### src/rtl/uart_frame_tx.sv
// uart_frame_tx: serialises a whole FRAME_BYTES-wide frame as back-to-back 8N1-style characters.
// Optional macro UART_FRAME_CHECKSUM_EN appends an XOR-of-payload checksum character.
`default_nettype none

module uart_frame_tx #(
  parameter int CLOCK_FREQ     = 50000000,
  parameter int BAUD_RATE      = 9600,
  parameter int FRAME_BYTES    = 5,
  parameter int STOP_BITS      = 1,
  parameter int MSB_BYTE_FIRST = 0
) (
  input  logic                     clk,
  input  logic                     reset,
  input  logic [8*FRAME_BYTES-1:0] frame_data,
  input  logic                     frame_valid,
  output logic                     frame_ready,
  output logic                     tx,
  output logic                     busy,
  output logic                     byte_done,
  output logic                     frame_done
);

  localparam int CLKS_PER_BIT = CLOCK_FREQ / BAUD_RATE;
  localparam int FW           = 8 * FRAME_BYTES;
`ifdef UART_FRAME_CHECKSUM_EN
  localparam int NUM_CHARS    = FRAME_BYTES + 1;
`else
  localparam int NUM_CHARS    = FRAME_BYTES;
`endif
  localparam int BW           = (CLKS_PER_BIT > 1) ? $clog2(CLKS_PER_BIT) : 1;
  localparam int CW           = $clog2(FRAME_BYTES + 1);

  localparam logic [BW-1:0] BAUD_LAST = BW'(CLKS_PER_BIT - 1);
  localparam logic [2:0]    STOP_LAST = 3'(STOP_BITS - 1);
  localparam logic [CW-1:0] CHAR_LAST = CW'(NUM_CHARS - 1);

  localparam logic [1:0] S_IDLE  = 2'd0;
  localparam logic [1:0] S_START = 2'd1;
  localparam logic [1:0] S_DATA  = 2'd2;
  localparam logic [1:0] S_STOP  = 2'd3;

  logic [1:0]    state, state_next;
  logic [BW-1:0] baud_cnt;
  logic [2:0]    bit_cnt;
  logic [CW-1:0] char_cnt;
  logic [FW-1:0] shreg;
  logic [7:0]    payload_byte;
  logic [7:0]    cur_byte;
  logic          accept;
  logic          baud_last;
  logic          char_end;
  logic          last_char;

  assign accept    = frame_valid && frame_ready;
  assign baud_last = (baud_cnt == BAUD_LAST);
  assign char_end  = (state == S_STOP) && baud_last && (bit_cnt == STOP_LAST);
  assign last_char = (char_cnt == CHAR_LAST);

  generate
    if (MSB_BYTE_FIRST != 0) begin : g_msb_first
      assign payload_byte = shreg[FW-1 -: 8];
    end else begin : g_lsb_first
      assign payload_byte = shreg[7:0];
    end
  endgenerate

`ifdef UART_FRAME_CHECKSUM_EN
  logic [7:0] csum, csum_next;

  always_comb begin
    csum_next = '0;
    for (int i = 0; i < FRAME_BYTES; i++) begin
      csum_next = csum_next ^ frame_data[8*i +: 8];
    end
  end

  always_ff @(posedge clk) begin
    if (reset) begin
      csum <= '0;
    end else if (accept) begin
      csum <= csum_next;
    end
  end

  // The checksum character follows the last payload byte.
  assign cur_byte = (char_cnt == CW'(FRAME_BYTES)) ? csum : payload_byte;
`else
  assign cur_byte = payload_byte;
`endif

  always_ff @(posedge clk) begin
    if (reset) begin
      state <= S_IDLE;
    end else begin
      state <= state_next;
    end
  end

  always_comb begin
    state_next = state;
    case (state)
      S_IDLE:  if (accept) state_next = S_START;
      S_START: if (baud_last) state_next = S_DATA;
      S_DATA:  if (baud_last && bit_cnt == 3'd7) state_next = S_STOP;
      S_STOP:  if (char_end) state_next = last_char ? S_IDLE : S_START;
      default: state_next = S_IDLE;
    endcase
  end

  always_comb begin
    tx          = 1'b1;
    busy        = (state != S_IDLE) || frame_done;
    frame_ready = !busy;
    case (state)
      S_START: tx = 1'b0;
      S_DATA:  tx = cur_byte[bit_cnt];
      default: tx = 1'b1;
    endcase
  end

  // Counters restart on every state entry; bit_cnt doubles as the stop-bit counter.
  always_ff @(posedge clk) begin
    if (reset) begin
      baud_cnt   <= '0;
      bit_cnt    <= '0;
      char_cnt   <= '0;
      shreg      <= '0;
      byte_done  <= 1'b0;
      frame_done <= 1'b0;
    end else begin
      byte_done  <= char_end;
      frame_done <= char_end && last_char;

      if (state == S_IDLE || baud_last) begin
        baud_cnt <= '0;
      end else begin
        baud_cnt <= baud_cnt + BW'(1);
      end

      if (state == S_IDLE) begin
        bit_cnt <= '0;
      end else if (baud_last) begin
        bit_cnt <= (state_next != state) ? 3'd0 : bit_cnt + 3'd1;
      end

      if (char_end) begin
        char_cnt <= last_char ? '0 : char_cnt + CW'(1);
      end

      if (accept) begin
        shreg <= frame_data;
      end else if (char_end) begin
        if (MSB_BYTE_FIRST != 0) begin
          shreg <= shreg << 8;
        end else begin
          shreg <= shreg >> 8;
        end
      end
    end
  end

endmodule

`default_nettype wire
### config.mk
export PLATFORM = ihp-sg13g2
export DESIGN_NAME = uart_frame_tx
export DESIGN_NICKNAME = d
export VERILOG_FILES = /design/src/rtl/uart_frame_tx.sv
export SDC_FILE = /design/constraint.sdc
export NUM_CORES = 1
export LEC_CHECK = 0
export CAP_MARGIN = 20
export CORE_ASPECT_RATIO = 1.75
export CORE_MARGIN = 20
export CORE_UTILIZATION = 60
export DETAILED_ROUTE_END_ITERATION = 7
export DONT_BUFFER_PORTS = 1
export PLACE_DENSITY = 0.76
export SLEW_MARGIN = 20
export SYNTH_ARGS = -nofsm -noshare
export SYNTH_HDL_FRONTEND = slang
export SYNTH_SLANG_ARGS = --single-unit
### constraint.sdc
create_clock -name clk -period 3.7 [get_ports clk]
set_input_delay 0.74 -clock clk [delete_from_list [all_inputs] [get_ports clk]]
set_output_delay 0.74 -clock clk [all_outputs]
set_load 0.01 [all_outputs]
==> metrics, run 1 <==
compound-cell area share of the yosys netlist=0.109; TritonCTS sink count=63; deepest level of the CTS H-tree=4; TritonCTS Buffers=17; share of the clock period used by the worst path=0.517; mux cell area share after synthesis=0.0195; Avg Inst Size Synth=16.8 um^2; clock latency at the later pin of the worst-skew pair=0.33 ns; IO Pins=48; kind of cell with the highest combined delay on the critical path=flip-flops; cell taking the most area after synthesis=sg13g2_dfrbpq_1; Post-CTS Setup Inserts=0; Hold-fix buffers, CTS=0; LEAKAGE=192 nW; layout cell share with drive strength beyond 1=0.0467; Area Overhead vs Synth=14.2%; CP Launch Type=flop; violations in the final reports=max-fanout violations; drt via density=6.09; Total Neg Setup Slack=0 ns; total power per unit cell area=236 mW/mm^2; Routed Wire Length=10.5 mm; storage element area=0.00309 mm^2; initial standard-cell utilization of the core=0.626; tightest slew margin relative to the limit=0.833; DRC Markers=0; Worst Path Arrival=1.17 ns; tap cell count=0; max_cap viols=0; detailed-route via count=2608; class of the most critical hold timing path=reg2reg; run status=finished with violations; cell types occupying the most area after synthesis=sg13g2_dfrbpq_1, sg13g2_nor3_1, sg13g2_o21ai_1, sg13g2_a21oi_1, sg13g2_nand3_1; weighted congestion at the end of routability-driven global placement=0.496; overall die area=0.0194 mm^2; width of the die=114 um; library cell used as clock root buffer=sg13g2_buf_4; skew final=0.00455 ns; clock slew at reported path FFs=0.03 ns; flop and latch count out of synthesis=63; maximum clock path buffer count=2; overall track demand over capacity in global routing=0.0829; Core Footprint=0.00922 mm^2; iteration-0 DRC count of the detailed router=162; setup violators final=0; antenna-violating nets left=0; Hold Vio Cnt, Final=0; Gates resized, CTS repair=0; share of the synthesized netlist area taken by xor and xnor gates=0.0302; required time reported for the critical path endpoint=2.96 ns; final critical delay including setup and external delays=1.91 ns; worst-path cell with the longest stage delay=sg13g2_dfrbpq_1; pin count of the biggest net entering global routing=27; transition at the pin with the smallest max-transition slack=0.419 ns; number of buffer and inverter instances along the worst setup path=0; gate count of the mapped netlist=343; Initial DRT Pass Iterations=5; number of diodes=0; critical path peak fanout=8; detailed-placement wirelength estimate=8.30 mm; synthesis warning total=1; TritonCTS clock tree=built; number of nets in the final layout=472; Synth Cell Area=0.00578 mm^2; number of fill cells=442; Chip Height=170 um; simple-gate share of the synthesized area=0.255; Cell Chain, Critical Path=mux4_1 > nand2b_1 > o21ai_1 > a21oi_1; maximum resistive drop on vdd=0.00483 V; number of global-route vias before repair=2538; sequential-to-total area share from yosys stat=0.534; Port Buffer Count=0; crit path kind=reg2out; synth unique cells=29; wire per inst=24.6 um; highest cell delay on the worst timing path=0.30 ns; combinational family with the most area after synthesis=simple AND/OR/NAND/NOR gates; max-fanout violation count=1; utilization of the core after routing=0.715; FP Rows=33; antenna violations before repair=0; first-pass GRT wire length=16.9 mm; CP Capture Type=output port; area used by multi-input combinational logic=0.00239 mm^2; area share of the largest cell type after synthesis=0.534; Final Slew Violations=0; overall overflow remaining after global route=0; RSZ-0062 raised after global routing=false; maximum clock frequency=523 MHz
## routing by layer
metal / vias to the layer above / track usage / wire [um]
Metal4: 2 / 0 / 366
Metal1: 1396 / - / -
Metal5: - / 0 / 16
Metal2: 1135 / 0.242 / 6450
Metal3: 75 / 0.105 / 3710
## registers in the layout (all words and copies together), names as in the netlist
register    flops
state           2
byte_done       1
shreg          40
frame_done      1
bit_cnt         3
char_cnt        3
baud_cnt       13
## where the power goes
| group | total [mW] | switching, mW | internal (mW) |
|---|---|---|---|
| Clock | 0.507 | 0.181 | 0.326 |
| Combinational | 0.0726 | 0.0463 | 0.0263 |
| Sequential | 0.977 | 0.0136 | 0.963 |
## metrics by stage
| stage | total power, mW | setup WS, ns | instance area (um^2) | cells | hold WS, ns |
|---|---|---|---|---|---|
| 3_3_place_gp | 1.05 | 1.89 | 6200 | 410 | 0.286 |
| 3_5_place_dp | 1.06 | 1.83 | 6200 | 410 | 0.292 |
| 6_report | 1.56 | 1.79 | 6600 | 428 | 0.303 |
| 2_1_floorplan | 1.04 | 2.18 | 6230 | 405 | 0.281 |
| 5_1_grt | 1.61 | 1.68 | 6600 | 428 | 0.327 |
| 4_1_cts | 1.56 | 1.76 | 6600 | 428 | 0.302 |
## synth_stat cells
| library cell | number |
|---|---|
| sg13g2_nor3_1 | 72 |
| sg13g2_dfrbpq_1 | 63 |
| sg13g2_o21ai_1 | 28 |
| sg13g2_a21oi_1 | 25 |
| sg13g2_nand3_1 | 23 |
| sg13g2_nor2_1 | 20 |
| sg13g2_nand2_1 | 19 |
| sg13g2_buf_1 | 16 |
| sg13g2_a22oi_1 | 10 |
| sg13g2_buf_2 | 8 |
| sg13g2_xnor2_1 | 7 |
| sg13g2_inv_1 | 6 |
| sg13g2_nand4_1 | 6 |
| sg13g2_nand2b_1 | 5 |
| sg13g2_xor2_1 | 5 |
| sg13g2_nor2b_1 | 4 |
| sg13g2_nor4_1 | 4 |
| sg13g2_a21o_1 | 3 |
| sg13g2_and2_1 | 3 |
| sg13g2_buf_8 | 3 |
| sg13g2_mux2_1 | 2 |
| sg13g2_mux4_1 | 2 |
| sg13g2_nand3b_1 | 2 |
| sg13g2_or4_1 | 2 |
| sg13g2_and3_2 | 1 |
| sg13g2_and4_1 | 1 |
| sg13g2_nor3_2 | 1 |
| sg13g2_or3_2 | 1 |
| sg13g2_tiehi | 1 |
## cell usage in the layout, fill, tap and decap left out, drive strengths merged, types with 2 or more instances in the layout
cell    synthesis  final
a21o            3      3
nand2          19     19
nor4            4      4
a21oi          25     25
buf            27     49
xor2            5      5
mux2            2      2
nand2b          5      5
tiehi           1     63
nor2           20     20
nand4           6      6
or4             2      2
dfrbpq         63     63
inv             6      7
a22oi          10     10
nor3           73     73
and2            3      3
o21ai          28     28
nand3          23     23
nand3b          2      2
xnor2           7      7
nor2b           4      4
mux4            2      2
## cell families after synthesis
logic type	count (synthesis)
DFF	63
and+or+nand+nor	164
xor gates and xnor gates	12
other	1
buffers and inverters	33
muxes	4
AOI/OAI and AO/OA	66
## layout make-up
cell class              count  area share
repair buffers             32      0.0352
clock inverters             1    0.000825
flip-flops and latches     63       0.468
multi-input cells         246       0.362
inverters                   6     0.00495
tie cells                  63      0.0693
clock buffers              17      0.0594
## tightest hold or removal path: stages (launching register included)
cell and delay [ns]:
sg13g2_dfrbpq_1 0.18, sg13g2_nand3_1 0.04, sg13g2_a21oi_1 0.05
## final timing paths
path                    from   endpoint  slack (ns)  cells past startpoint
hold / removal     shreg[34]  shreg[34]        0.30                      2
setup / recovery  bit_cnt[0]         tx        1.79                      4
hold reg to reg    shreg[34]  shreg[34]        0.30                      2
setup reg to reg    state[0]  shreg[24]        1.89                      8
Note: power is estimated with default switching activity, not from simulation.
==> inputs of run 2 (changes only) <==
Settings changed: CORE_UTILIZATION 60 to 56, PLACE_DENSITY 0.76 to 0.75.
Clock period 3.7 ns to 1.7 ns, I/O delays scaled along.
==> run 2 against run 1 <==
Net effect: the flow still finishes with violations (max-fanout violations); worst hold slack lost 0.25 ns; cell count grew 2.1%; routed wire length grew 4.1%; sequential power grew 120%; non-clock buffer count grew 9; flip-flop and latch count is the same; highest routed layer is now Metal4.
==> metrics, run 2 (synthesis results as in run 1) <==
required time reported for the critical path endpoint=1.36 ns (was 2.96 ns); weighted congestion at the end of routability-driven global placement=0.533 (was 0.496); detailed-placement wirelength estimate=8.48 mm (was 8.30 mm); first-pass GRT wire length=17.5 mm (was 16.9 mm); maximum clock path buffer count=2 (unchanged); Metal4 wire length=446 um (was 366 um); number of diodes=0 (unchanged); CP Launch Type=flop (unchanged); critical path peak fanout=5 (was 8); number of standard cells in the final layout excluding fillers=437 (was 428); kind of cell with the highest combined delay on the critical path=multiplexers (was flip-flops); Inst Count DP=419 (was 410); max-fanout violation count=1 (unchanged); Chip Height=174 um (was 170 um); number of global-route vias before repair=2632 (was 2538); antenna-violating nets left=0 (unchanged); worst-path cell with the longest stage delay=sg13g2_mux4_1 (was sg13g2_dfrbpq_1); worst slack on hold paths=0.0582 ns (was 0.303 ns); overall die area=0.0204 mm^2 (was 0.0194 mm^2); Tot Pwr=3.41 mW (was 1.56 mW); overall overflow remaining after global route=0 (unchanged); Area Overhead vs Synth=15.4% (was 14.2%); class of the most critical hold timing path=in2reg (was reg2reg); Core Footprint=0.00981 mm^2 (was 0.00922 mm^2); detailed-route via count=2642 (was 2608); number of buffer and inverter instances along the worst setup path=1 (was 0); Port Buffer Count=0 (unchanged); CP Capture Type=output port (unchanged); maximum resistive drop on vdd=0.00485 V (was 0.00483 V); antenna violations before repair=0 (unchanged); LEAKAGE=220 nW (was 192 nW); layout cell share with drive strength beyond 1=0.0503 (was 0.0467); overall track demand over capacity in global routing=0.0792 (was 0.0829); Total Neg Setup Slack=0 ns (unchanged); uppermost layer routed=Metal4 (was Metal5); Final Slew Violations=0 (unchanged); total power per unit cell area=512 mW/mm^2 (was 236 mW/mm^2); register containing the most flip-flops in the final layout=shreg (unchanged); commonest cells after routing, fill and taps aside=sg13g2_nor3_1, sg13g2_dfrbpq_1, sg13g2_tiehi (unchanged); FP Rows=34 (was 33); max_cap viols=0 (unchanged); wire per inst=25.1 um (was 24.6 um); TritonCTS sink count=63 (unchanged); initial standard-cell utilization of the core=0.589 (was 0.626); Gates resized, CTS repair=0 (unchanged); run status=finished with violations (unchanged); clock slew at reported path FFs=0.03 ns (about the same); most frequent standard cell in the layout excluding fill and tap cells=sg13g2_nor3_1 (unchanged); Worst Path Arrival=1.26 ns (was 1.17 ns); setup violators final=0 (unchanged); TritonCTS Buffers=17 (unchanged); crit path setup slack, layout=0.101 ns (was 1.79 ns); IO Pins=48 (unchanged); maximum clock frequency=625 MHz; transition at the pin with the smallest max-transition slack=0.285 ns (was 0.419 ns); Hold-fix buffers, CTS=0 (unchanged); share of the clock period used by the worst path=0.940; tap cell count=0 (unchanged); Initial DRT Pass Iterations=4 (was 5); width of the die=117 um (was 114 um); DRC Markers=0 (unchanged); pre-CTS WS=0.222 ns (was 1.83 ns); deepest level of the CTS H-tree=4 (unchanged); TritonCTS clock tree=built (unchanged); RSZ-0062 raised after global routing=false (unchanged); tightest slew margin relative to the limit=0.886 (was 0.833); number of nets in the final layout=481 (was 472); iteration-0 DRC count of the detailed router=169 (was 162); drt via density=6.05 (was 6.09); pin count of the biggest net entering global routing=27 (unchanged); crit path kind=reg2out (unchanged); Routed Wire Length=11.0 mm (was 10.5 mm); Post-CTS Setup Inserts=0 (unchanged); wire length the detailed router placed on Metal2=6.59 mm (was 6.45 mm); skew final=0.00445 ns (was 0.00455 ns); clock latency at the later pin of the worst-skew pair=0.33 ns (about the same); final critical delay including setup and external delays=1.60 ns; WL Metal3=3.94 mm (was 3.71 mm); library cell used as clock root buffer=sg13g2_buf_4 (unchanged); flip-flop count of the largest register after layout=40 (unchanged); violations in the final reports=max-fanout violations (unchanged); highest cell delay on the worst timing path=0.26 ns (was 0.30 ns); registers with the highest flip-flop counts=shreg: 40 flops, baud_cnt: 13 flops (unchanged); Hold Vio Cnt, Final=0 (unchanged); Cell Chain, Critical Path=buf_1 > mux4_1 > o21ai_1 > a21oi_1 (was mux4_1 > nand2b_1 > o21ai_1 > a21oi_1)
==> run 2: per-stage QoR <==
stage          area [um^2]  utilization
6_report              6660        0.679
5_1_grt               6660        0.679
4_1_cts               6660        0.679
3_5_place_dp          6270        0.639
3_3_place_gp          6270        0.639
2_1_floorplan         6230            -
==> run 2: report_power, final <==
group          internal (mW)  switching [mW]  total [mW]
Sequential              2.10          0.0284        2.12
Combinational         0.0608           0.102       0.163
Clock                  0.710           0.415        1.12
==> run 2: metal layers <==
layer   GRT usage  up-vias
Metal5          0        -
Metal4          0        0
Metal3      0.104       71
Metal2      0.229     1164
Metal1          -     1407
==> run 2: area by class of cell <==
cell class	count	area (um^2)
Fill cell	510	3140
Sequential cell	63	3090
Multi-Input combinational cell	246	2390
Tie cell	63	457
Clock buffer	17	392
Timing Repair Buffer	41	301
Inverter	6	32.7
Clock inverter	1	5.44
==> run 2: final timing paths <==
kind         slack [ns]        end  cells after the start   startpoint
min                0.06   shreg[1]                      1        reset
min reg2reg        0.30   shreg[5]                      2     shreg[5]
max                0.10         tx                      4   bit_cnt[0]
max reg2reg        0.19  shreg[18]                      7  baud_cnt[0]
==> inputs of run 3 (changes only) <==
Settings changed: CORE_UTILIZATION 56 to 60, PLACE_DENSITY 0.75 to 0.76, RECOVER_POWER set to 50.
Clock period 1.7 ns to 2 ns, I/O delays scaled along.
==> run 3 against run 2 <==
Net effect: the flow still finishes with violations (max-fanout violations); cell area fell by 0.65%; largest cell class unchanged; critical path type is now reg2reg; routed wire length fell by 0.55%; core utilization up 3.9 points.
==> metrics, run 3 (synthesis results as in run 1) <==
skew final=0.00856 ns (was 0.00445 ns); run status=finished with violations (unchanged); pin count of the biggest net entering global routing=27 (unchanged); antenna-violating nets left=0 (unchanged); width of the die=114 um (was 117 um); Final Slew Violations=0 (unchanged); LEAKAGE=189 nW (was 220 nW); overall track demand over capacity in global routing=0.0838 (was 0.0792); overall overflow remaining after global route=0 (unchanged); IO Pins=48 (unchanged); class of the most critical hold timing path=in2reg (unchanged); most frequent CP cell=sg13g2_nor3_1; iteration-0 DRC count of the detailed router=124 (was 169); crit path setup slack, layout=0.394 ns (was 0.101 ns); number of global-route vias before repair=2598 (was 2632); overall die area=0.0194 mm^2 (was 0.0204 mm^2); registers with the highest flip-flop counts=shreg: 40 flops, baud_cnt: 13 flops (unchanged); DRC Markers=0 (unchanged); count of cells along the worst register-to-register path=7 (unchanged); setup violators final=0 (unchanged); worst-path cell with the longest stage delay=sg13g2_nand4_1 (was sg13g2_mux4_1); Gates resized, CTS repair=0 (unchanged); max_cap viols=0 (unchanged); detailed-route via count=2677 (was 2642); wire per inst=25.3 um (was 25.1 um); total power per unit cell area=437 mW/mm^2 (was 512 mW/mm^2); crit path kind=reg2reg (was reg2out); number of standard cells in the final layout excluding fillers=431 (was 437); Routed Wire Length=10.9 mm (was 11.0 mm); maximum resistive drop on vdd=0.00421 V (was 0.00485 V); Port Buffer Count=0 (unchanged); violations in the final reports=max-fanout violations (unchanged); Cell Chain, Critical Path=and3_1 > nand4_1 > nor3_2 > buf_2 > buf_1 > nor3_1 > nor3_1 (was buf_1 > mux4_1 > o21ai_1 > a21oi_1); Chip Height=170 um (was 174 um); TritonCTS Buffers=17 (unchanged); Tot Pwr=2.90 mW (was 3.41 mW); clock slew at reported path FFs=0.03 ns (about the same); share of the clock period used by the worst path=0.803; register-to-register setup slack=0.39 ns (was 0.19 ns); worst slack on hold paths=0.119 ns (was 0.0582 ns); commonest cells after routing, fill and taps aside=sg13g2_nor3_1, sg13g2_dfrbpq_1, sg13g2_tiehi (unchanged); drt via density=6.21 (was 6.05); flip-flop count of the largest register after layout=40 (unchanged); maximum clock frequency=623 MHz; Total Neg Setup Slack=0 ns (unchanged); utilization of the core after routing=0.718 (was 0.679); most frequent standard cell in the layout excluding fill and tap cells=sg13g2_nor3_1 (unchanged); TritonCTS sink count=63 (unchanged); worst-case hold path end point=shreg[6] (was shreg[1]); Inst Count DP=413 (was 419); CP Capture Type=flop (was output port); library cell used as clock root buffer=sg13g2_buf_4 (unchanged); Worst Path Arrival=1.80 ns (was 1.26 ns); beginning of the worst register-to-register path=baud_cnt[1] (was baud_cnt[0]); critical path peak fanout=8 (was 5); clock latency at the later pin of the worst-skew pair=0.33 ns (about the same); tightest slew margin relative to the limit=0.884 (was 0.886); CP Launch Type=flop (unchanged); antenna violations before repair=0 (unchanged); weighted congestion at the end of routability-driven global placement=0.491 (was 0.533); Hold-fix buffers, CTS=0 (unchanged); max-fanout violation count=1 (unchanged); initial standard-cell utilization of the core=0.626 (was 0.589); Initial DRT Pass Iterations=4 (unchanged); number of diodes=0 (unchanged); Worst Hold Launch=reset (unchanged); maximum clock path buffer count=2 (unchanged); required time reported for the critical path endpoint=2.20 ns (was 1.36 ns); FP Rows=33 (was 34); TritonCTS clock tree=built (unchanged); register containing the most flip-flops in the final layout=shreg (unchanged); highest cell delay on the worst timing path=0.25 ns (was 0.26 ns); Core Footprint=0.00922 mm^2 (was 0.00981 mm^2); pre-CTS WS=0.434 ns (was 0.222 ns); Area Overhead vs Synth=14.6% (was 15.4%); deepest level of the CTS H-tree=4 (unchanged); transition at the pin with the smallest max-transition slack=0.292 ns (was 0.285 ns); fin area=0.00662 mm^2 (was 0.00666 mm^2); placed inst area=0.00623 mm^2 (was 0.00627 mm^2); RSZ-0062 raised after global routing=false (unchanged); Worst Hold Depth=1 (unchanged); tap cell count=0 (unchanged); detailed-placement wirelength estimate=8.60 mm (was 8.48 mm); Post-CTS Setup Inserts=0 (unchanged); final critical delay including setup and external delays=1.61 ns; number of nets in the final layout=475 (was 481); layout cell share with drive strength beyond 1=0.0487 (was 0.0503); Hold Vio Cnt, Final=0 (unchanged); FF-to-FF End=shreg[29] (was shreg[18]); first-pass GRT wire length=17.2 mm (was 17.5 mm)
==> run 3: how the worst max path moves through the flow <==
stage,start,end,slack [ns],cells after the start
after CTS,bit_cnt[0],tx,0.39,4
after floorplan,baud_cnt[0],char_cnt[1],0.71,6
after detailed placement,baud_cnt[1],shreg[29],0.43,7
after global placement,baud_cnt[0],shreg[28],0.51,7
final,baud_cnt[1],shreg[29],0.39,7
after global routing,baud_cnt[1],shreg[29],0.22,7
==> run 3: critical path: cells and delay by family (launching register included) <==
family | cells | cell delay (ns)
flops | 1 | 0.22
simple gates | 5 | 0.89
buf+inv | 2 | 0.37
==> run 3: where the power goes <==
part,internal [mW],switching (mW)
registers,1.78,0.0252
clock network,0.603,0.347
logic,0.0502,0.0886
==> run 3: per-layer routing <==
| metal | track usage | wire, um | vias to the layer above |
|---|---|---|---|
| Metal5 | 0 | 14 | - |
| Metal3 | 0.101 | 3690 | 84 |
| Metal2 | 0.247 | 6830 | 1195 |
| Metal4 | 0.00342 | 381 | 2 |
| Metal1 | - | - | 1396 |
==> run 3: area by class of cell <==
cell class / instances / area [um^2]
fillers: 450 / 2600
repair buffers: 35 / 259
flip-flops and latches: 63 / 3090
clock inverters: 1 / 5.44
inverters: 6 / 32.7
multi-input cells: 246 / 2390
clock buffers: 17 / 392
tie cells: 63 / 457
